The PDK used here is ASAP7 with modified .lib files: the timing, capacitance and power values were changed, while the .lef, .gds and wire RC files are unchanged. All results below are for the modified .lib, and differ from what the original PDK gives.

$ cat src/rtl/wb_queue_if.sv
// Writeback queue bus: the two producer handshakes (ALU and load), the
// register-file write port, the bypass lookup and the occupancy report.
// The queue takes the slave side; whoever feeds it and consumes the
// register-file writes takes the master side.
interface wb_queue_if;
    logic       alu_valid;
    logic [2:0] alu_rd;
    logic [7:0] alu_data;
    logic       alu_ready;

    logic       mem_valid;
    logic [2:0] mem_rd;
    logic [7:0] mem_data;
    logic       mem_ready;

    logic       rf_write;
    logic [2:0] rf_regw;
    logic [7:0] rf_dataw;

    logic [2:0] fwd_rd;
    logic       fwd_hit;
    logic [7:0] fwd_data;

    logic [3:0] count;

    modport master (
        output alu_valid, alu_rd, alu_data,
        input  alu_ready,
        output mem_valid, mem_rd, mem_data,
        input  mem_ready,
        input  rf_write, rf_regw, rf_dataw,
        output fwd_rd,
        input  fwd_hit, fwd_data,
        input  count
    );

    modport slave (
        input  alu_valid, alu_rd, alu_data,
        output alu_ready,
        input  mem_valid, mem_rd, mem_data,
        output mem_ready,
        output rf_write, rf_regw, rf_dataw,
        input  fwd_rd,
        output fwd_hit, fwd_data,
        output count
    );
endinterface

$ cat src/rtl/wb_queue.sv
// Writeback queue: merges ALU and load results into a circular FIFO that
// drains one entry per cycle into the register file, and offers a bypass
// lookup returning the youngest pending value for a register.
// Optional feature macro: WB_R0_DISCARD_EN -- writes to register 0 complete
// their handshake but are dropped, and register 0 never forwards.
module wb_queue #(
    parameter int DEPTH = 4
) (
    input  logic       clock,
    input  logic       reset,
    wb_queue_if.slave  bus
);
    localparam int         PW      = $clog2(DEPTH);
    localparam logic [3:0] DEPTH_C = 4'(DEPTH);

    // Entry storage; contents are only meaningful inside [head, head+count)
    logic [2:0]    slot_rd   [DEPTH];
    logic [7:0]    slot_data [DEPTH];

    logic [PW-1:0] head_q, head_d;
    logic [PW-1:0] tail_q, tail_d;
    logic [PW-1:0] alu_slot;
    logic [3:0]    count_q, count_d;
    logic [3:0]    free;

    logic          mem_rdy, alu_rdy;
    logic          mem_keep, alu_keep;
    logic          mem_enq, alu_enq;
    logic          pop;
    logic          fwd_r0_mask;

    logic          rf_write_c;
    logic [2:0]    rf_regw_c;
    logic [7:0]    rf_dataw_c;
    logic          fwd_hit_c;
    logic [7:0]    fwd_data_c;

    // Admission: readiness from registered occupancy only, load path first
    always_comb begin
        free    = DEPTH_C - count_q;
        mem_rdy = (free >= 4'd1);
        alu_rdy = (free >= 4'd2) || ((free == 4'd1) && !bus.mem_valid);
`ifdef WB_R0_DISCARD_EN
        mem_keep    = (bus.mem_rd != 3'd0);
        alu_keep    = (bus.alu_rd != 3'd0);
        fwd_r0_mask = (bus.fwd_rd == 3'd0);
`else
        mem_keep    = 1'b1;
        alu_keep    = 1'b1;
        fwd_r0_mask = 1'b0;
`endif
        mem_enq = bus.mem_valid && mem_rdy && mem_keep;
        alu_enq = bus.alu_valid && alu_rdy && alu_keep;
        pop     = (count_q != 4'd0);
    end

    // Next pointers and occupancy; the ALU entry lands behind the load entry
    always_comb begin
        alu_slot = mem_enq ? (tail_q + PW'(1)) : tail_q;
        tail_d   = tail_q + PW'(mem_enq) + PW'(alu_enq);
        head_d   = head_q + PW'(pop);
        count_d  = count_q + 4'(mem_enq) + 4'(alu_enq) - 4'(pop);
    end

    // Control state clears the instant reset rises, discarding pending entries
    always_ff @(posedge clock or posedge reset) begin
        if (reset) begin
            head_q  <= '0;
            tail_q  <= '0;
            count_q <= '0;
        end else begin
            head_q  <= head_d;
            tail_q  <= tail_d;
            count_q <= count_d;
        end
    end

    // Entry payload writes; occupancy gates visibility so no reset is needed
    always_ff @(posedge clock) begin
        if (mem_enq) begin
            slot_rd[tail_q]   <= bus.mem_rd;
            slot_data[tail_q] <= bus.mem_data;
        end
        if (alu_enq) begin
            slot_rd[alu_slot]   <= bus.alu_rd;
            slot_data[alu_slot] <= bus.alu_data;
        end
    end

    // Head presentation and youngest-match bypass search (later slots win)
    always_comb begin
        rf_write_c = pop;
        rf_regw_c  = pop ? slot_rd[head_q]   : 3'd0;
        rf_dataw_c = pop ? slot_data[head_q] : 8'd0;
        fwd_hit_c  = 1'b0;
        fwd_data_c = 8'd0;
        for (int i = 0; i < DEPTH; i++) begin
            if ((4'(i) < count_q) && (slot_rd[head_q + PW'(i)] == bus.fwd_rd)) begin
                fwd_hit_c  = 1'b1;
                fwd_data_c = slot_data[head_q + PW'(i)];
            end
        end
        if (fwd_r0_mask) begin
            fwd_hit_c  = 1'b0;
            fwd_data_c = 8'd0;
        end
    end

    assign bus.mem_ready = mem_rdy;
    assign bus.alu_ready = alu_rdy;
    assign bus.rf_write  = rf_write_c;
    assign bus.rf_regw   = rf_regw_c;
    assign bus.rf_dataw  = rf_dataw_c;
    assign bus.fwd_hit   = fwd_hit_c;
    assign bus.fwd_data  = fwd_data_c;
    assign bus.count     = count_q;
endmodule

$ cat src/flat_wrapper.sv
// flat-port wrapper written by rule: the top's interface ports become plain ports
module wb_queue_flat 
#(
    parameter int DEPTH = 4
)
  (clock, reset, bus_alu_valid, bus_alu_rd, bus_alu_data, bus_alu_ready, bus_mem_valid, bus_mem_rd, bus_mem_data, bus_mem_ready, bus_rf_write, bus_rf_regw, bus_rf_dataw, bus_fwd_rd, bus_fwd_hit, bus_fwd_data, bus_count);
  wb_queue_if bus_i ();
  input  logic clock;
  input  logic reset;
  input wire logic [$bits(bus_i.alu_valid)-1:0] bus_alu_valid;
  input wire logic [$bits(bus_i.alu_rd)-1:0] bus_alu_rd;
  input wire logic [$bits(bus_i.alu_data)-1:0] bus_alu_data;
  output wire logic [$bits(bus_i.alu_ready)-1:0] bus_alu_ready;
  input wire logic [$bits(bus_i.mem_valid)-1:0] bus_mem_valid;
  input wire logic [$bits(bus_i.mem_rd)-1:0] bus_mem_rd;
  input wire logic [$bits(bus_i.mem_data)-1:0] bus_mem_data;
  output wire logic [$bits(bus_i.mem_ready)-1:0] bus_mem_ready;
  output wire logic [$bits(bus_i.rf_write)-1:0] bus_rf_write;
  output wire logic [$bits(bus_i.rf_regw)-1:0] bus_rf_regw;
  output wire logic [$bits(bus_i.rf_dataw)-1:0] bus_rf_dataw;
  input wire logic [$bits(bus_i.fwd_rd)-1:0] bus_fwd_rd;
  output wire logic [$bits(bus_i.fwd_hit)-1:0] bus_fwd_hit;
  output wire logic [$bits(bus_i.fwd_data)-1:0] bus_fwd_data;
  output wire logic [$bits(bus_i.count)-1:0] bus_count;
  assign bus_i.alu_valid = bus_alu_valid;
  assign bus_i.alu_rd = bus_alu_rd;
  assign bus_i.alu_data = bus_alu_data;
  assign bus_alu_ready = bus_i.alu_ready;
  assign bus_i.mem_valid = bus_mem_valid;
  assign bus_i.mem_rd = bus_mem_rd;
  assign bus_i.mem_data = bus_mem_data;
  assign bus_mem_ready = bus_i.mem_ready;
  assign bus_rf_write = bus_i.rf_write;
  assign bus_rf_regw = bus_i.rf_regw;
  assign bus_rf_dataw = bus_i.rf_dataw;
  assign bus_i.fwd_rd = bus_fwd_rd;
  assign bus_fwd_hit = bus_i.fwd_hit;
  assign bus_fwd_data = bus_i.fwd_data;
  assign bus_count = bus_i.count;
  wb_queue #(.DEPTH(DEPTH)) u_core (.clock(clock), .reset(reset), .bus(bus_i));
endmodule
$ cat config.mk
export PLATFORM = asap7
export DESIGN_NAME = wb_queue_flat
export DESIGN_NICKNAME = d
export VERILOG_FILES = /design/src/rtl/wb_queue_if.sv /design/src/rtl/wb_queue.sv /design/src/flat_wrapper.sv
export SDC_FILE = /design/constraint.sdc
export NUM_CORES = 1
export LEC_CHECK = 0
export ABC_AREA = 1
export BC_NLDM_LIB_FILES = /design/modified/asap7sc7p5t_AO_RVT_FF_nldm_211120.lib /design/modified/asap7sc7p5t_INVBUF_RVT_FF_nldm_220122.lib /design/modified/asap7sc7p5t_OA_RVT_FF_nldm_211120.lib /design/modified/asap7sc7p5t_SIMPLE_RVT_FF_nldm_211120.lib /design/modified/asap7sc7p5t_SEQ_RVT_FF_nldm_220123.lib
export BUFFER_PORTS_ARGS = -buffer_cell BUFx2_ASAP7_75t_R
export CAP_MARGIN = 5
export CORE_MARGIN = 0.5
export CORE_UTILIZATION = 40
export CORNER = BC
export CTS_CLUSTER_DIAMETER = 20
export DETAILED_ROUTE_END_ITERATION = 16
export PLACE_DENSITY = 0.64
export SYNTH_ARGS = -nofsm -noshare
export SYNTH_HDL_FRONTEND = slang
export SYNTH_SLANG_ARGS = --single-unit
$ cat constraint.sdc
# times in ps, capacitances in fF
create_clock -name clock -period 280 [get_ports clock]
set_input_delay 0 -clock clock [delete_from_list [all_inputs] [get_ports clock]]
set_output_delay 0 -clock clock [all_outputs]
set_load 1 [all_outputs]
$ cat asap7_excerpts/config.mk
# Excerpt of asap7/config.mk
# A value set with ?= is a default, which the design's own settings replace.
export DONT_USE_CELLS          = *x1p*_ASAP7* *xp*_ASAP7*
export DONT_USE_CELLS          += SDF* ICG*
export IO_PLACER_H             ?= M4
export IO_PLACER_V             ?= M5
export PLACE_DENSITY ?= 0.60
export MIN_ROUTING_LAYER       ?= M2
export MIN_CLK_ROUTING_LAYER   ?= M4
export MAX_ROUTING_LAYER       ?= M7
$ cat asap7_excerpts/tech.lef
# Excerpt of asap7/lef/asap7_tech_1x_201209.lef
LAYER M2
  TYPE ROUTING ;
  DIRECTION HORIZONTAL ;
  WIDTH 0.018 ;
  PITCH 0.045 0.036 ;
END M2
LAYER M3
  TYPE ROUTING ;
  DIRECTION VERTICAL ;
  PITCH 0.036 ;
  WIDTH 0.018 ;
END M3
LAYER M4
  TYPE ROUTING ;
  DIRECTION HORIZONTAL ;
  PITCH 0.048 ;
  WIDTH 0.024 ;
END M4
LAYER M5
  TYPE ROUTING ;
  DIRECTION VERTICAL ;
  PITCH 0.048 ;
  WIDTH 0.024 ;
END M5
LAYER M6
  TYPE ROUTING ;
  DIRECTION HORIZONTAL ;
  PITCH 0.064 ;
  WIDTH 0.032 ;
END M6
LAYER M7
  TYPE ROUTING ;
  DIRECTION VERTICAL ;
  PITCH 0.064 ;
  WIDTH 0.032 ;
  TYPE ROUTING ;
  DIRECTION VERTICAL ;
END M7
# Excerpt of asap7/lef/asap7sc7p5t_28_R_1x_220121a.lef
SITE asap7sc7p5t
  CLASS CORE ;
  SIZE 0.054 BY 0.270 ;
END asap7sc7p5t
$ cat asap7_excerpts/setRC.tcl
# Excerpt of asap7/setRC.tcl
# Resistance in kohm and capacitance in fF, per um of wire. Final timing uses extracted values instead.
set_layer_rc -layer M2 -resistance 4.62311E-02 -capacitance 1.84542E-01
set_layer_rc -layer M3 -resistance 3.63251E-02 -capacitance 1.53955E-01
set_layer_rc -layer M4 -resistance 2.03083E-02 -capacitance 1.89434E-01
set_layer_rc -layer M5 -resistance 1.93005E-02 -capacitance 1.71593E-01
set_layer_rc -layer M6 -resistance 1.18619E-02 -capacitance 1.76146E-01
set_layer_rc -layer M7 -resistance 1.25311E-02 -capacitance 1.47030E-01
set_wire_rc -signal -resistance 3.23151E-02 -capacitance 1.73323E-01
set_wire_rc -clock -resistance 5.13971E-02 -capacitance 1.44549E-01
$ cat asap7_excerpts/modified/cells.lib
/* Modified .lib (not the original ASAP7 values) */
/* Excerpt of the modified library that the flow read. It holds, for a selection of cell families,
   the type with the most instances after synthesis (run 1). Some cells of the worst setup path
   after layout (run 1) are included. Some of that path's arcs have their delay table, with only the
   index points near the path's slews and loads. Of an arc's conditions, only those that set its
   delay on the path are kept. The other tables are samples, cut to their first index points. All
   files have the units and conditions of the first. Everything else is left out. */
/* /design/modified/asap7sc7p5t_AO_RVT_FF_nldm_211120.lib (modified) */
library (asap7sc7p5t_AO_RVT_FF_nldm_211120) {
  delay_model : table_lookup;
  capacitive_load_unit (1,ff);
  leakage_power_unit : "1pW";
  time_unit : "1ps";
  voltage_unit : "1V";
  nom_voltage : 0.77;
  lu_table_template (delay_template_7x7_x1) {
    variable_1 : input_net_transition;
    variable_2 : total_output_net_capacitance;
  }
  power_lut_template (power_template_7x7_x1) {
    variable_1 : input_transition_time;
    variable_2 : total_output_net_capacitance;
  }
  cell (AO21x1_ASAP7_75t_R) {
    area : 0.08748;
    leakage_power () {
      value : 50.0292;
    }
    pin (Y) {
      direction : output;
      function : "(A1 * A2) + (B)";
      timing () {
        related_pin : "B";
        timing_sense : positive_unate;
        timing_type : combinational;
        when : "(!A1 * A2)";
        cell_fall (delay_template_7x7_x1) {
          index_1 ("5, 10");
          index_2 ("1.44, 2.88, 5.76");
          values ( \
            "13.0484, 15.9306, 21.1883", \
            "13.8969, 16.7706, 22.0364" \
          );
        }
      }
      internal_power () {
        related_pin : "B";
        when : "(!A1 * !A2)";
        rise_power (power_template_7x7_x1) {
          index_1 ("5, 10");
          index_2 ("0.72, 1.44");
          values ( \
            "0.0884397, 0.0926003", \
            "0.0841932, 0.0876168" \
          );
        }
      }
    }
    pin (A1) {
      direction : input;
      capacitance : 0.75641;
      rise_capacitance : 0.75641;
      fall_capacitance : 0.746148;
    }
    pin (A2) {
      direction : input;
      capacitance : 0.773691;
      rise_capacitance : 0.773691;
      fall_capacitance : 0.773481;
    }
    pin (B) {
      direction : input;
      capacitance : 0.774045;
      rise_capacitance : 0.764718;
      fall_capacitance : 0.774045;
    }
  }
}
/* /design/modified/asap7sc7p5t_INVBUF_RVT_FF_nldm_220122.lib (modified) */
library (asap7sc7p5t_INVBUF_RVT_FF_nldm_211120) {
  lu_table_template (delay_template_7x7_x1) {
    variable_1 : input_net_transition;
    variable_2 : total_output_net_capacitance;
  }
  cell (BUFx2_ASAP7_75t_R) {
    area : 0.0729;
    leakage_power () {
      value : 62.6246;
    }
    pin (Y) {
      direction : output;
      function : "A";
      timing () {
        related_pin : "A";
        timing_sense : positive_unate;
        timing_type : combinational;
        cell_rise (delay_template_7x7_x1) {
          index_1 ("5, 10");
          index_2 ("1.44, 2.88, 5.76");
          values ( \
            "14.1163, 16.6604, 21.1716", \
            "15.8125, 18.3501, 22.8641" \
          );
        }
      }
    }
    pin (A) {
      direction : input;
      capacitance : 0.796318;
      rise_capacitance : 0.796318;
      fall_capacitance : 0.795854;
    }
  }
  cell (INVx1_ASAP7_75t_R) {
    area : 0.04374;
    leakage_power () {
      value : 17.9389;
    }
    pin (Y) {
      direction : output;
      function : "!A";
      timing () {
        related_pin : "A";
        timing_sense : negative_unate;
        timing_type : combinational;
        cell_rise (delay_template_7x7_x1) {
          index_1 ("5, 10, 20");
          index_2 ("0.72, 1.44, 2.88");
          values ( \
            "5.45694, 7.53187, 11.5949", \
            "7.00985, 9.29875, 13.3435", \
            "9.20752, 12.2479, 17.0388" \
          );
        }
      }
    }
    pin (A) {
      direction : input;
      capacitance : 0.752088;
      rise_capacitance : 0.752046;
      fall_capacitance : 0.752088;
    }
  }
}
/* /design/modified/asap7sc7p5t_OA_RVT_FF_nldm_211120.lib (modified) */
library (asap7sc7p5t_OA_RVT_FF_nldm_211120) {
  lu_table_template (delay_template_7x7_x1) {
    variable_1 : input_net_transition;
    variable_2 : total_output_net_capacitance;
  }
  cell (OA21x2_ASAP7_75t_R) {
    area : 0.10206;
    leakage_power () {
      value : 58.0126;
    }
    pin (Y) {
      direction : output;
      function : "(A1 * B) + (A2 * B)";
      timing () {
        related_pin : "A1";
        timing_sense : positive_unate;
        timing_type : combinational;
        cell_rise (delay_template_7x7_x1) {
          index_1 ("5, 10");
          index_2 ("1.44, 2.88, 5.76");
          values ( \
            "20.3563, 23.65, 29.2916", \
            "22.2584, 25.5528, 31.1901" \
          );
        }
      }
    }
    pin (A1) {
      direction : input;
      capacitance : 0.797681;
      rise_capacitance : 0.787055;
      fall_capacitance : 0.797681;
    }
    pin (A2) {
      direction : input;
      capacitance : 0.836552;
      rise_capacitance : 0.836552;
      fall_capacitance : 0.836463;
    }
    pin (B) {
      direction : input;
      capacitance : 0.820854;
      rise_capacitance : 0.820854;
      fall_capacitance : 0.811735;
    }
  }
}
/* /design/modified/asap7sc7p5t_SIMPLE_RVT_FF_nldm_211120.lib (modified) */
library (asap7sc7p5t_SIMPLE_RVT_FF_nldm_250407) {
  lu_table_template (delay_template_7x7) {
    variable_1 : input_net_transition;
    variable_2 : total_output_net_capacitance;
  }
  power_lut_template (power_template_7x7) {
    variable_1 : input_transition_time;
    variable_2 : total_output_net_capacitance;
  }
  cell (AND2x2_ASAP7_75t_R) {
    area : 0.08748;
    cell_leakage_power : 66.7143;
    leakage_power () {
      value : 66.7143;
    }
    pin (Y) {
      direction : output;
      function : "(A * B)";
    }
    pin (A) {
      direction : input;
      capacitance : 0.605114;
      rise_capacitance : 0.605114;
      fall_capacitance : 0.593033;
    }
    pin (B) {
      direction : input;
      capacitance : 0.617402;
      rise_capacitance : 0.616469;
      fall_capacitance : 0.617402;
    }
  }
  cell (AND2x4_ASAP7_75t_R) {
    area : 0.1458;
    pin (Y) {
      direction : output;
      function : "(A * B)";
      timing () {
        related_pin : "B";
        timing_sense : positive_unate;
        timing_type : combinational;
        cell_fall (delay_template_7x7) {
          index_1 ("40, 80");
          index_2 ("2.88, 5.76, 11.52");
          values ( \
            "27.1873, 29.9694, 34.6521", \
            "35.0163, 38.0141, 42.8797" \
          );
        }
      }
    }
    pin (A) {
      direction : input;
      capacitance : 1.20727;
      rise_capacitance : 1.20727;
      fall_capacitance : 1.18308;
    }
    pin (B) {
      direction : input;
      capacitance : 1.16341;
      rise_capacitance : 1.16135;
      fall_capacitance : 1.16341;
    }
  }
  cell (FAx1_ASAP7_75t_R) {
    area : 0.20412;
    cell_leakage_power : 129.433;
    leakage_power () {
      value : 129.433;
    }
    pin (CON) {
      direction : output;
      function : "(!A * !B) + (!A * !CI) + (!B * !CI)";
      timing () {
        related_pin : "A";
        timing_sense : negative_unate;
        timing_type : combinational;
        cell_rise (delay_template_7x7) {
          index_1 ("5, 10, 20");
          index_2 ("0.72, 1.44, 2.88");
          values ( \
            "17.1362, 21.7477, 30.8693", \
            "18.7885, 23.4155, 32.5641", \
            "21.8109, 26.4376, 35.6094" \
          );
        }
      }
    }
    pin (SN) {
      direction : output;
      function : "(A * B * !CI) + (A * !B * CI) + (!A * B * CI) + (!A * !B * !CI)";
    }
    pin (A) {
      direction : input;
      capacitance : 2.88102;
      rise_capacitance : 2.88102;
      fall_capacitance : 2.87837;
    }
    pin (B) {
      direction : input;
      capacitance : 3.16119;
      rise_capacitance : 3.15658;
      fall_capacitance : 3.16119;
    }
    pin (CI) {
      direction : input;
      capacitance : 2.32832;
      rise_capacitance : 2.32515;
      fall_capacitance : 2.32832;
    }
  }
  cell (NAND2x1_ASAP7_75t_R) {
    area : 0.08748;
    cell_leakage_power : 51.116;
    leakage_power () {
      value : 51.116;
    }
    pin (Y) {
      direction : output;
      function : "(!A) + (!B)";
      timing () {
        related_pin : "B";
        timing_sense : negative_unate;
        timing_type : combinational;
        cell_fall (delay_template_7x7) {
          index_1 ("10, 20");
          index_2 ("0.72, 1.44, 2.88, 5.76");
          values ( \
            "7.27108, 9.41481, 12.9477, 19.7904", \
            "8.80597, 11.6516, 16.1738, 23.3711" \
          );
        }
      }
    }
    pin (A) {
      direction : input;
      capacitance : 1.02503;
      rise_capacitance : 1.02503;
      fall_capacitance : 0.993044;
    }
    pin (B) {
      direction : input;
      capacitance : 1.02652;
      rise_capacitance : 1.02499;
      fall_capacitance : 1.02652;
    }
  }
  cell (NOR2x1_ASAP7_75t_R) {
    area : 0.08748;
    cell_leakage_power : 30.2761;
    leakage_power () {
      value : 30.2761;
    }
    pin (Y) {
      direction : output;
      function : "(!A * !B)";
      timing () {
        related_pin : "A";
        timing_sense : negative_unate;
        timing_type : combinational;
        cell_rise (delay_template_7x7) {
          index_1 ("5, 10, 20");
          index_2 ("0.72, 1.44");
          values ( \
            "4.87375, 6.23068", \
            "5.74918, 7.14942", \
            "6.87701, 8.54648" \
          );
        }
      }
      internal_power () {
        related_pin : "B";
        rise_power (power_template_7x7) {
          index_1 ("5, 10");
          index_2 ("0.72, 1.44, 2.88");
          values ( \
            "0.512844, 0.524696, 0.534228", \
            "0.499667, 0.509495, 0.522448" \
          );
        }
      }
    }
    pin (A) {
      direction : input;
      capacitance : 1.10033;
      rise_capacitance : 1.06328;
      fall_capacitance : 1.10033;
    }
    pin (B) {
      direction : input;
      capacitance : 1.11523;
      rise_capacitance : 1.11523;
      fall_capacitance : 1.11325;
    }
  }
  cell (OR2x2_ASAP7_75t_R) {
    area : 0.08748;
    cell_leakage_power : 74.7593;
    leakage_power () {
      value : 74.7593;
    }
    pin (Y) {
      direction : output;
      function : "(A) + (B)";
      timing () {
        related_pin : "B";
        timing_sense : positive_unate;
        timing_type : combinational;
        cell_rise (delay_template_7x7) {
          index_1 ("5, 10, 20");
          index_2 ("1.44, 2.88");
          values ( \
            "10.0072, 11.7462", \
            "11.1318, 12.8676", \
            "13.1863, 14.92" \
          );
        }
      }
    }
    pin (A) {
      direction : input;
      capacitance : 0.57986;
      rise_capacitance : 0.567126;
      fall_capacitance : 0.57986;
    }
    pin (B) {
      direction : input;
      capacitance : 0.577762;
      rise_capacitance : 0.577762;
      fall_capacitance : 0.577186;
    }
  }
  cell (TIEHIx1_ASAP7_75t_R) {
    area : 0.04374;
    cell_leakage_power : 0.700525;
    leakage_power () {
      value : 0.700525;
    }
    pin (H) {
      direction : output;
      function : "1";
    }
  }
  cell (XOR2x2_ASAP7_75t_R) {
    area : 0.16038;
    cell_leakage_power : 99.3636;
    leakage_power () {
      value : 99.3636;
    }
    pin (Y) {
      direction : output;
      function : "(A * !B) + (!A * B)";
      timing () {
        related_pin : "A";
        timing_sense : non_unate;
        timing_type : combinational;
        cell_rise (delay_template_7x7) {
          index_1 ("5, 10, 20");
          index_2 ("1.44, 2.88, 5.76");
          values ( \
            "18.3073, 20.3562, 23.8441", \
            "19.4702, 21.5224, 25.0095", \
            "21.4927, 23.5466, 27.0359" \
          );
        }
      }
    }
    pin (A) {
      direction : input;
      capacitance : 1.25474;
      rise_capacitance : 1.15759;
      fall_capacitance : 1.25474;
    }
    pin (B) {
      direction : input;
      capacitance : 1.36299;
      rise_capacitance : 1.36299;
      fall_capacitance : 1.35475;
    }
  }
}
/* /design/modified/asap7sc7p5t_SEQ_RVT_FF_nldm_220123.lib (modified) */
library (asap7sc7p5t_SEQ_RVT_FF_nldm_220123) {
  lu_table_template (delay_template_7x7) {
    variable_1 : input_net_transition;
    variable_2 : total_output_net_capacitance;
  }
  power_lut_template (passive_power_template_7x1) {
    variable_1 : input_transition_time;
  }
  cell (DFFASRHQNx1_ASAP7_75t_R) {
    area : 0.37908;
    pin (QN) {
      direction : output;
      function : "IQN";
      timing () {
        related_pin : "CLK";
        timing_sense : non_unate;
        timing_type : rising_edge;
        cell_fall (delay_template_7x7) {
          index_1 ("20, 40, 80");
          index_2 ("5.76, 11.52");
          values ( \
            "42.511, 53.3837", \
            "45.4128, 56.2922", \
            "49.268, 60.159" \
          );
        }
      }
    }
    pin (CLK) {
      direction : input;
      capacitance : 0.573593;
      rise_capacitance : 0.573593;
      fall_capacitance : 0.573372;
    }
    pin (D) {
      direction : input;
      capacitance : 0.710709;
      rise_capacitance : 0.710709;
      fall_capacitance : 0.707383;
    }
    pin (RESETN) {
      direction : input;
      capacitance : 0.915316;
      rise_capacitance : 0.915316;
      fall_capacitance : 0.912345;
    }
    pin (SETN) {
      direction : input;
      capacitance : 1.32748;
      rise_capacitance : 1.32481;
      fall_capacitance : 1.32748;
    }
    ff (IQN,IQNN) {
      clear : "!SETN";
      clocked_on : "CLK";
      next_state : "!D";
      preset : "!RESETN";
    }
  }
  cell (DFFHQNx1_ASAP7_75t_R) {
    area : 0.2916;
    leakage_power () {
      value : 76.856;
    }
    pin (QN) {
      direction : output;
      function : "IQN";
    }
    pin (CLK) {
      direction : input;
      capacitance : 0.595091;
      rise_capacitance : 0.589892;
      fall_capacitance : 0.595091;
      internal_power () {
        when : "(!D * !QN)";
        fall_power (passive_power_template_7x1) {
          index_1 ("5, 10");
          values ( \
            "0.693441, 0.687844" \
          );
        }
      }
    }
    pin (D) {
      direction : input;
      capacitance : 0.708339;
      rise_capacitance : 0.708339;
      fall_capacitance : 0.705952;
    }
    ff (IQN,IQNN) {
      clocked_on : "CLK";
      next_state : "!D";
    }
  }
}
The following results are with the modified .lib, not the original.
Word level (Yosys, flattened, before mapping)

Memory sizes are Yosys's and may differ from the RTL's.
Index checks and enable logic that the tools add are counted.

Add/sub/neg operators: 11
$lt $le $gt $ge: 6
Eq/ne operators: 5
Muxes and demuxes: 15
Reductions and logical operators: 10

Operators by type and width:

| kind                                                 | count |
|---|---|
| two-way mux 8 bit                                    | 5 |
| equality test 3 bit                                  | 4 |
| adder 4 x 1 -> 4 bit                                 | 2 |
| < comparator 1 x 4 -> 1 bit (first input constant)   | 2 |
| < comparator 2 x 4 -> 1 bit (first input constant)   | 2 |
| two-way mux 1 bit                                    | 8 |
| logical AND 1 bit                                    | 7 |
| adder 2 x 1 -> 2 bit                                 | 3 |
| adder 2 x 1 -> 2 bit (second input constant)         | 2 |
| adder 2 bit (second input constant)                  | 2 |
| equality test 4 x 1 -> 1 bit (second input constant) | 1 |
| >= comparator 4 x 1 -> 1 bit (second input constant) | 1 |
| >= comparator 4 x 2 -> 1 bit (second input constant) | 1 |
| nonzero test 4 bit                                   | 1 |
| subtractor 3 x 4 -> 4 bit (first input constant)     | 1 |
| subtractor 4 x 1 -> 4 bit                            | 1 |
| two-way mux 3 bit                                    | 1 |
| two-way mux 2 bit                                    | 1 |
| zero test 1 bit                                      | 1 |
| logical OR 1 bit                                     | 1 |

Register bits after elaboration: 8
Memory bits (writable): 44
Input bits: 29
Output and inout port bits: 27
Word-level logic and storage cells: 52
Memories: 2

Memories:

| memory           | depth | bits a word | read ports | clocked after memory_dff | write ports | line           | text |
|---|---|---|---|---|---|---|---|
| u_core.slot_data | 4     | 8           | 4          | 0                        | 2           | wb_queue.sv:18 | `logic [7:0] slot_data [DEPTH];` |
| u_core.slot_rd   | 4     | 3           | 4          | 0                        | 2           | wb_queue.sv:17 | `logic [2:0] slot_rd [DEPTH];` |

Depth between registers and ports, before layout

Gate-level depths: netlist (run 1).

Word-level depth: 7
Mapped depth: 13
Depth with buffers taken out: 12

Worst setup path after synthesis (run 1)

OpenSTA, ideal clock, no wires.

Path type: register to register
Start: register u_core.count_q[1], in the netlist u_core.bus.count[1]
End: memory u_core.slot_data[1][0]
Setup time: 4.4 ps
Arrival time: 303.3 ps
Data required time: 275.6 ps
Setup slack: -27.7 ps
Stages on the path, launching flop included: 13
Buffers on the path: 3
Clock period less this slack: 307.7 ps
Path through: DFFASRHQNx1 INVx4 OR4x1 BUFx6f INVx1 NOR3x1 BUFx2 FAx1 NOR2x1 INVx1 BUFx2 AOI21x1 AO21x1

RTL lines:

| element                | line           | text |
|---|---|---|
| start, declared        | wb_queue.sv:23 | `logic [3:0] count_q, count_d;` |
| start signal, assigned | wb_queue.sv:74 | `count_q <= count_d;` |
| end, declared          | wb_queue.sv:18 |  |

Final worst setup path (run 1)

Start: register u_core.head_q[0]
End: output port bus_fwd_data[5]

Word-level cells in the longest chain between the ends: 7
Elaborated cells between the ends (all ways): 17
Those cells by class: 3 x add/sub; 4 x eq/ne; 4 x mux; 4 x reduce/logical; 2 x memory

RTL lines:

| element                                                                | line               | text |
|---|---|---|
| start, declared                                                        | wb_queue.sv:20     | `logic [PW-1:0] head_q, head_d;` |
| start signal, assigned                                                 | wb_queue.sv:68     | `head_q <= '0;` |
| start signal, assigned                                                 | wb_queue.sv:72     | `head_q <= head_d;` |
| adder 2 x 1 -> 2 bit / memory read (4 x 3 bit) (equally long branches) | n/a                |  |
| memory read (4 x 3 bit) / equality test 3 bit (equally long branches)  | n/a                |  |
| equality test 3 bit / logical AND 1 bit (equally long branches)        | wb_queue.sv:98     | `if ((4'(i) < count_q) && (slot_rd[head_q + PW'(i)] == bus.fwd_rd)) begin` |
| logical AND 1 bit / two-way mux 8 bit (equally long branches)          | wb_queue.sv:98     |  |
| two-way mux 8 bit (2 in series)                                        | wb_queue.sv:98     |  |
| two-way mux 8 bit (*)                                                  | wb_queue.sv:98     |  |
| end, declared                                                          | flat_wrapper.sv:23 | `output wire logic [$bits(bus_i.fwd_data)-1:0] bus_fwd_data;` |

Mark *: on every way between the ends. The rest lies on a longest branch, timed or not.

Use of the excerpt's cells after synthesis (run 1)

Instances and area:

| library cell                  | count | total area (um2) |
|---|---|---|
| NOR2x1                        | 168   | 14.697 |
| AO21x1                        | 134   | 11.722 |
| INVx1                         | 56    | 2.449 |
| AND2x2                        | 48    | 4.199 |
| DFFHQNx1                      | 44    | 12.830 |
| OR2x2                         | 30    | 2.624 |
| BUFx2                         | 24    | 1.750 |
| XOR2x2                        | 16    | 2.566 |
| NAND2x1                       | 9     | 0.787 |
| DFFASRHQNx1                   | 8     | 3.033 |
| OA21x2                        | 3     | 0.306 |
| FAx1                          | 2     | 0.408 |
| TIEHIx1                       | 1     | 0.044 |
| types not in the excerpt (14) | 138   | 18.342 |
| all cells                     | 681   | 75.758 |

Cell delays on the worst setup path of the routed design (run 1)

Extracted parasitics: loads include the wires, and delays are computed at the effective capacitance, not at the whole load.

Path type: register to output
Launch clock arrival: 50.6 ps

Arcs:

| library cell | arc       | edges        | input wire delay (ps) | input transition (ps) | fanout | output load (fF) | cell delay (ps) |
|---|---|---|---|---|---|---|---|
| DFFASRHQNx1  | CLK to QN | rise to fall | 0.0                   | 24.9                  | 5      | 8.17             | 47.3 |
| BUFx6f       | A to Y    | fall to fall | 0.5                   | 38.3                  | 7      | 9.33             | 25.8 |
| BUFx10       | A to Y    | fall to fall | 0.7                   | 14.8                  | 45     | 44.91            | 27.5 |
| AND2x4       | B to Y    | fall to fall | 11.8                  | 51.6                  | 1      | 0.82             | 27.4 |
| AO21x1       | B to Y    | fall to fall | 0.1                   | 7.4                   | 2      | 1.76             | 14.0 |
| AO21x1       | A1 to Y   | fall to fall | 0.2                   | 10.0                  | 2      | 3.27             | 16.9 |
| AOI21x1      | B to Y    | fall to rise | 0.6                   | 15.9                  | 1      | 1.07             | 8.7 |
| NAND2x1      | B to Y    | rise to fall | 0.1                   | 10.4                  | 1      | 1.64             | 10.0 |
| AOI21x1      | A1 to Y   | fall to rise | 0.1                   | 17.7                  | 1      | 0.64             | 6.7 |
| OR2x2        | B to Y    | rise to rise | 0.0                   | 8.0                   | 1      | 0.98             | 10.1 |
| BUFx2        | A to Y    | rise to rise | 0.1                   | 4.8                   | 1      | 1.13             | 13.5 |

Arrival time: 272.8 ps
Data required time: 280.0 ps
Setup slack: 7.2 ps

The following results are with the modified .lib, not the original.
==> impl_metrics.ini, run 1 <==
[run_status]
status = complete, no violations

[synthesis]
synthCells = 681
postSynth.topFlopCell = DFFHQNx1_ASAP7_75t_R
asyncSetResetFlopFracSynth_pct = 15.4
ys_types = 27
synth_top_cell_by_area = NOR2x1_ASAP7_75t_R
synth_comb_area_leader = simple AND/OR/NAND/NOR gates
syn-cell-area_um2 = 75.8
syn_area_per_cell_um2 = 0.111
synth_sequential_area_ratio_pct = 20.9
yosys.area_share.simple_pct = 41.3
yosys_register_bits = 52
yosysMostFrequentCell = NOR2x1_ASAP7_75t_R
ys.warnings.count = 1
compound_gate_fraction_of_synth_area_pct = 24.7
synth_top_area_share_pct = 19.4
post_synth_xor_area_fraction_pct = 3.60
synthTopCellsByCount = NOR2x1_ASAP7_75t_R (168), AO21x1_ASAP7_75t_R (134), INVx1_ASAP7_75t_R (56)
synth_fa_ha_area_share_pct = 0.539
synth_area_leaders = NOR2x1_ASAP7_75t_R (19%), DFFHQNx1_ASAP7_75t_R (17%), AO21x1_ASAP7_75t_R (15%)

[worst_setup_path]
setup.reg_to_reg.worst_slack_ps = 15
arrival_time_at_the_worst_endpoint_ps = 273
critical_path.startpoint_type = flip-flop
reg2regPathDepth = 10
setup.worst_path.end_class = output port
critical_path.reg2reg.startpoint = u_core.bus.count[2]
worstReg2RegEnd = u_core.slot_data[1][3]
cp_max_fo = 45
crit_required_ps = 280
worstSetupStartpoint = u_core.head_q[0]
criticalPathCategory = flip-flop to output port

[timing]
timing_max_transition_violations_final = 0
timing.final.setup_violations = 0
clock_skew_ps = 3.74
timing.slew.headroom_pct = 76.4
setup_slack_ps = 7.15
timing.fmax_mhz = 3670
period_minus_slack_ps = 273
unrepaired_setup_endpoints_after_global_routing = true
fin_hold_ws_ps = 0.920
worst_slew_pin_slew_ps = 75.4
layout_worst_path_cycle_share_pct = 97.4
timing_hold_violations_final = 0

[layout]
nNetsFinal = 829
fraction_of_final_layout_cells_with_drive_strength_greater_than_1_pct = 34.9
layout.filler_cells = 986
fin_area_um2 = 88.5
antenna_cells_inserted = 0
area_delta_synth_final_pct = 16.8

[clock_network]
cts_max_level = 2
cts.sink_count = 52
clock_latency_ps = 52
clkTransAtPathRegs_ps = 26
tritoncts = done
clk_path_buf_depth = 2
cts_made_buffers = 5
cts_root_buf = BUFx4_ASAP7_75t_R

[placed_design]
dp_hpwl_um = 1220
worst_setup_slack_before_clock_tree_synthesis_ps = 21.8
postPlaceCellArea_um2 = 80.6
place_congestion = 0.549
port_buffers = 55

[grt]
grt_max_degree = 46
total_global_route_track_usage_pct = 8.91
global_route.overflow_total = 0
wire_length_of_the_first_global_routing_pass_um = 2530
first_global_vias = 5468

[min_path]
min_from = bus_alu_data[6]
worst_hold_path.num_cells = 5
min_to = u_core.slot_data[0][6]
worstHoldPathType = input pin to flip-flop

[die]
floorplan.rows = 50
design.portCount = 56
placeableCoreArea_um2 = 185
floorplan.initialDensity_pct = 40.9
die-height_um = 14.8
die-width_um = 14.8
die_area_um2 = 218

[route]
post_drt_wl_per_cell_um = 1.75
detail_route.drc_violations = 0
detail-route-antenna-nets = 0
vias_per_instance = 6.47
num_vias = 5820
drt-pass1-iter-count = 2
initialDrtViolationCount = 74
finalWirelength_um = 1570

[job]
max-cap-violations = 0
==> metal layers <==
layer	global-route usage [%]	up-vias	routed length, um
M5	1.71	0	29
M6	0	0	0
M1	-	2411	-
M3	18.1	221	783
M7	0	-	0
M4	0.998	39	93
M2	22.2	3149	664
==> repair_timing <==
item,4_1_cts,5_1_grt
resized for setup,12,22
setup endpoints to repair,13,8
gates cloned,1,3
pin swaps,1,7
setup buffers,2,5
hold buffers,63,0
endpoints found under the hold margin,55,0
==> layout by cell type (no fill, tap or decap), drive strengths merged <==
| master | synthesis | layout |
|---|---|---|
| TIEHI | 1 | 8 |
| AOI21 | 50 | 50 |
| NOR3 | 44 | 44 |
| OR2 | 30 | 30 |
| XNOR2 | 1 | 1 |
| OR4 | 2 | 2 |
| DFFASRHQN | 8 | 8 |
| NOR2 | 174 | 176 |
| AOI22 | 1 | 1 |
| NAND2 | 13 | 13 |
| FA | 2 | 2 |
| OA21 | 3 | 3 |
| XOR2 | 16 | 17 |
| AND2 | 48 | 48 |
| INV | 61 | 63 |
| DFFHQN | 44 | 44 |
| AOI211 | 4 | 4 |
| AND4 | 1 | 1 |
| AO21 | 134 | 134 |
| OR3 | 2 | 2 |
| BUF | 42 | 148 |
==> stage by stage <==
step	TNS, ps	std cells	util [%]
finish	0	899	47.8
global route	-1.56	899	47.8
CTS	0	891	46.8
detailed placement	0	817	43.5
global placement	0	817	43.5
floorplan	0	688	-
==> registers in the layout, indices dropped and copies added, names as in the netlist <==
signal            cells
u_core.slot_rd       12
u_core.head_q         2
u_core.slot_data     32
u_core.bus.count      4
u_core.tail_q         2
==> area by class of cell <==
class | count | area (um2) | share of cell area (%)
Multi-Input combinational cell | 528 | 54.5 | 61.6
Clock inverter | 2 | 0.160 | 0.181
Tie cell | 8 | 0.350 | 0.396
Tap cell | 100 | 2.92 | 3.30
Inverter | 61 | 2.95 | 3.33
Clock buffer | 6 | 0.656 | 0.742
Timing Repair Buffer | 142 | 11.1 | 12.5
Sequential cell | 52 | 15.9 | 17.9
==> worst max-delay path, cell delays in order, from the launching register on <==
cell and delay [ps]:
DFFASRHQNx1_ASAP7_75t_R 47, BUFx6f_ASAP7_75t_R 26, BUFx10_ASAP7_75t_R 27, AND2x4_ASAP7_75t_R 27, AO21x1_ASAP7_75t_R 14, AO21x1_ASAP7_75t_R 17
AOI21x1_ASAP7_75t_R 9, NAND2x1_ASAP7_75t_R 10, AOI21x1_ASAP7_75t_R 7, OR2x2_ASAP7_75t_R 10, BUFx2_ASAP7_75t_R 13
==> cells by family after synthesis <==
group	after synthesis
AO/OA/AOI/OAI	192
XOR/XNOR	17
adder cells (fa/ha/maj)	2
buffers and inverters	103
AND/OR/NAND/NOR	314
other	1
flip-flops	52
==> how the worst max path moves through the flow <==
stage,end,slack [ps]
finish,bus_fwd_data[5],7
global route,bus_fwd_data[3],-0.7
CTS,bus_fwd_data[3],3
detailed placement,bus_fwd_data[1],22
global placement,bus_fwd_data[7],25
floorplan,u_core.slot_data[1][0],1
Power of run 1 is not shown: default switching activity piles up to over one toggle a cycle in this logic, so the estimate is an artifact.
==> inputs of run 2 (changes only) <==
- CAP_MARGIN: 5 -> 20
- CORE_MARGIN: 0.5 -> unset
The following results are with the modified .lib, not the original.
==> impl_metrics.ini, run 2 (synthesis results as in run 1) <==
[run_status]
status = complete, no violations

[worst_setup_path]
reg2regPathDepth = 9
critical_path.max_stage_delay_ps = 37
critical_path.reg2reg.startpoint = u_core.bus.count[2]
criticalPathCategory = flip-flop to output port
worstSetupStartpoint = u_core.head_q[0]
arrival_time_at_the_worst_endpoint_ps = 271
critical_path.startpoint_type = flip-flop
worstReg2RegEnd = u_core.slot_data[1][1]
critical-path-slowest-cell = DFFASRHQNx1_ASAP7_75t_R
setup.reg_to_reg.worst_slack_ps = 12
setup.worst_path.end_class = output port
crit_required_ps = 280
cp_max_fo = 5
critical_path.cell_chain = BUFx6f > BUFx3 > XOR2x2 > NOR2x1 > NOR2x1 > XOR2x2 > NOR2x2 > BUFx6f > AOI21x1 > NAND2x1 > AOI21x1 > OR2x2 > BUFx2
setup.worst_path.end = bus_fwd_data[3]

[route]
num_vias = 5768
vias_per_instance = 6.39
drt-pass1-iter-count = 3
detail-route-antenna-nets = 0
initialDrtViolationCount = 74
post_drt_wl_per_cell_um = 1.79
finalWirelength_um = 1620
detail_route.drc_violations = 0

[die]
die_area_um2 = 248
die-height_um = 15.8
floorplan.initialDensity_pct = 40.9
design.portCount = 56
placeableCoreArea_um2 = 185
floorplan.rows = 50
die-width_um = 15.8

[timing]
timing.slew.headroom_pct = 69.4
setup_slack_ps = 9.14
layout_worst_path_cycle_share_pct = 96.7
clock_skew_ps = 2.93
timing.fmax_mhz = 3690
unrepaired_setup_endpoints_after_global_routing = true
worst_slew_pin_slew_ps = 98.1
timing_hold_violations_final = 0
timing.final.setup_violations = 0
timing_max_transition_violations_final = 0
period_minus_slack_ps = 271
final_total_negative_setup_slack_ps = 0

[placed_design]
place_congestion = 0.559
postPlaceCellArea_um2 = 80.4
worst_setup_slack_before_clock_tree_synthesis_ps = 8.21
dp_hpwl_um = 1210
port_buffers = 55

[layout]
largest_reg_flops = 32
fin_area_um2 = 88.8
nNetsFinal = 833
mostFrequentLayoutCells = NOR2x1_ASAP7_75t_R (165), AO21x1_ASAP7_75t_R (134), BUFx2_ASAP7_75t_R (115), INVx1_ASAP7_75t_R (52), AOI21x1_ASAP7_75t_R (50)
antenna_cells_inserted = 0
area_delta_synth_final_pct = 17.2
register_with_the_most_flip_flops = u_core.slot_data
mostFrequentLayoutCell = NOR2x1_ASAP7_75t_R
fraction_of_final_layout_cells_with_drive_strength_greater_than_1_pct = 34.5

[clock_network]
clkTransAtPathRegs_ps = 26
clock_latency_ps = 51
cts.sink_count = 52
clk_path_buf_depth = 2
tritoncts = done
cts_max_level = 2
cts_root_buf = BUFx4_ASAP7_75t_R
cts_made_buffers = 5

[job]
max-cap-violations = 0

[grt]
wire_length_of_the_first_global_routing_pass_um = 2590
total_global_route_track_usage_pct = 7.83
global_route.overflow_total = 0
first_global_vias = 5500
grt_max_degree = 26

[min_path]
min_from = bus_alu_data[2]
worstHoldPathType = input pin to flip-flop
-- run 2: timing repair --
action / in CTS / in global routing
pin swaps: 2 / 6
setup buffers: 4 / 8
gates cloned: 3 / 5
endpoints found under the hold margin: 55 / 0
gates resized for setup: 14 / 11
hold buffers: 60 / 0
setup endpoints to repair: 10 / 31
-- run 2: final cells by class --
class | count | area, um2
multi-input cells | 529 | 54.2
flip-flops and latches | 52 | 15.9
repair inverters | 1 | 0.0583
clock inverters | 2 | 0.131
tie cells | 8 | 0.350
inverters | 61 | 2.97
clock buffers | 6 | 0.948
fillers | 994 | 96.4
well taps | 100 | 2.92
repair buffers | 144 | 11.4
-- run 2: worst min path at each step --
| stage | endpoint | slack [ps] | depth (start not counted) |
|---|---|---|---|
| 5_1_grt | u_core.slot_data[1][1] | 0.1 | 5 |
| 3_5_place_dp | u_core.bus.count[2] | 23 | 2 |
| 2_1_floorplan | u_core.bus.count[0] | 4 | 1 |
| 3_3_place_gp | u_core.bus.count[3] | 22 | 2 |
| 4_1_cts | u_core.slot_data[1][1] | 0.1 | 5 |
| 6_report | u_core.slot_data[2][2] | 0.6 | 5 |
-- run 2: worst max-delay path, delay by kind of cell, from the launching register on --
kind	cells	cell delay [ps]
flops	1	37
buf+inv	4	70
compound gates	2	13
simple gates	5	52
xor+xnor	2	43
-- run 2: per-layer routing --
metal / wire length, um / part of all wire, % / global-route usage, % / vias up
M7: 0 / 0 / 0 / -
M6: 0 / 0 / 0 / 0
M5: 37 / 2.3 / 1.63 / 0
M4: 83 / 5.1 / 1.01 / 35
M3: 803 / 50 / 16.1 / 227
M2: 693 / 43 / 19.0 / 3089
M1: - / - / - / 2417
-- run 2: metrics by stage --
stage | util (%) | hold slack, ps | instances
2_1_floorplan | - | 4.24 | 688
3_3_place_gp | 43.4 | 21.9 | 815
3_5_place_dp | 43.4 | 22.8 | 815
4_1_cts | 47.1 | 0.139 | 890
5_1_grt | 48.0 | 0.127 | 903
6_report | 48.0 | 0.648 | 903
Power of run 2 is left out for the same reason.
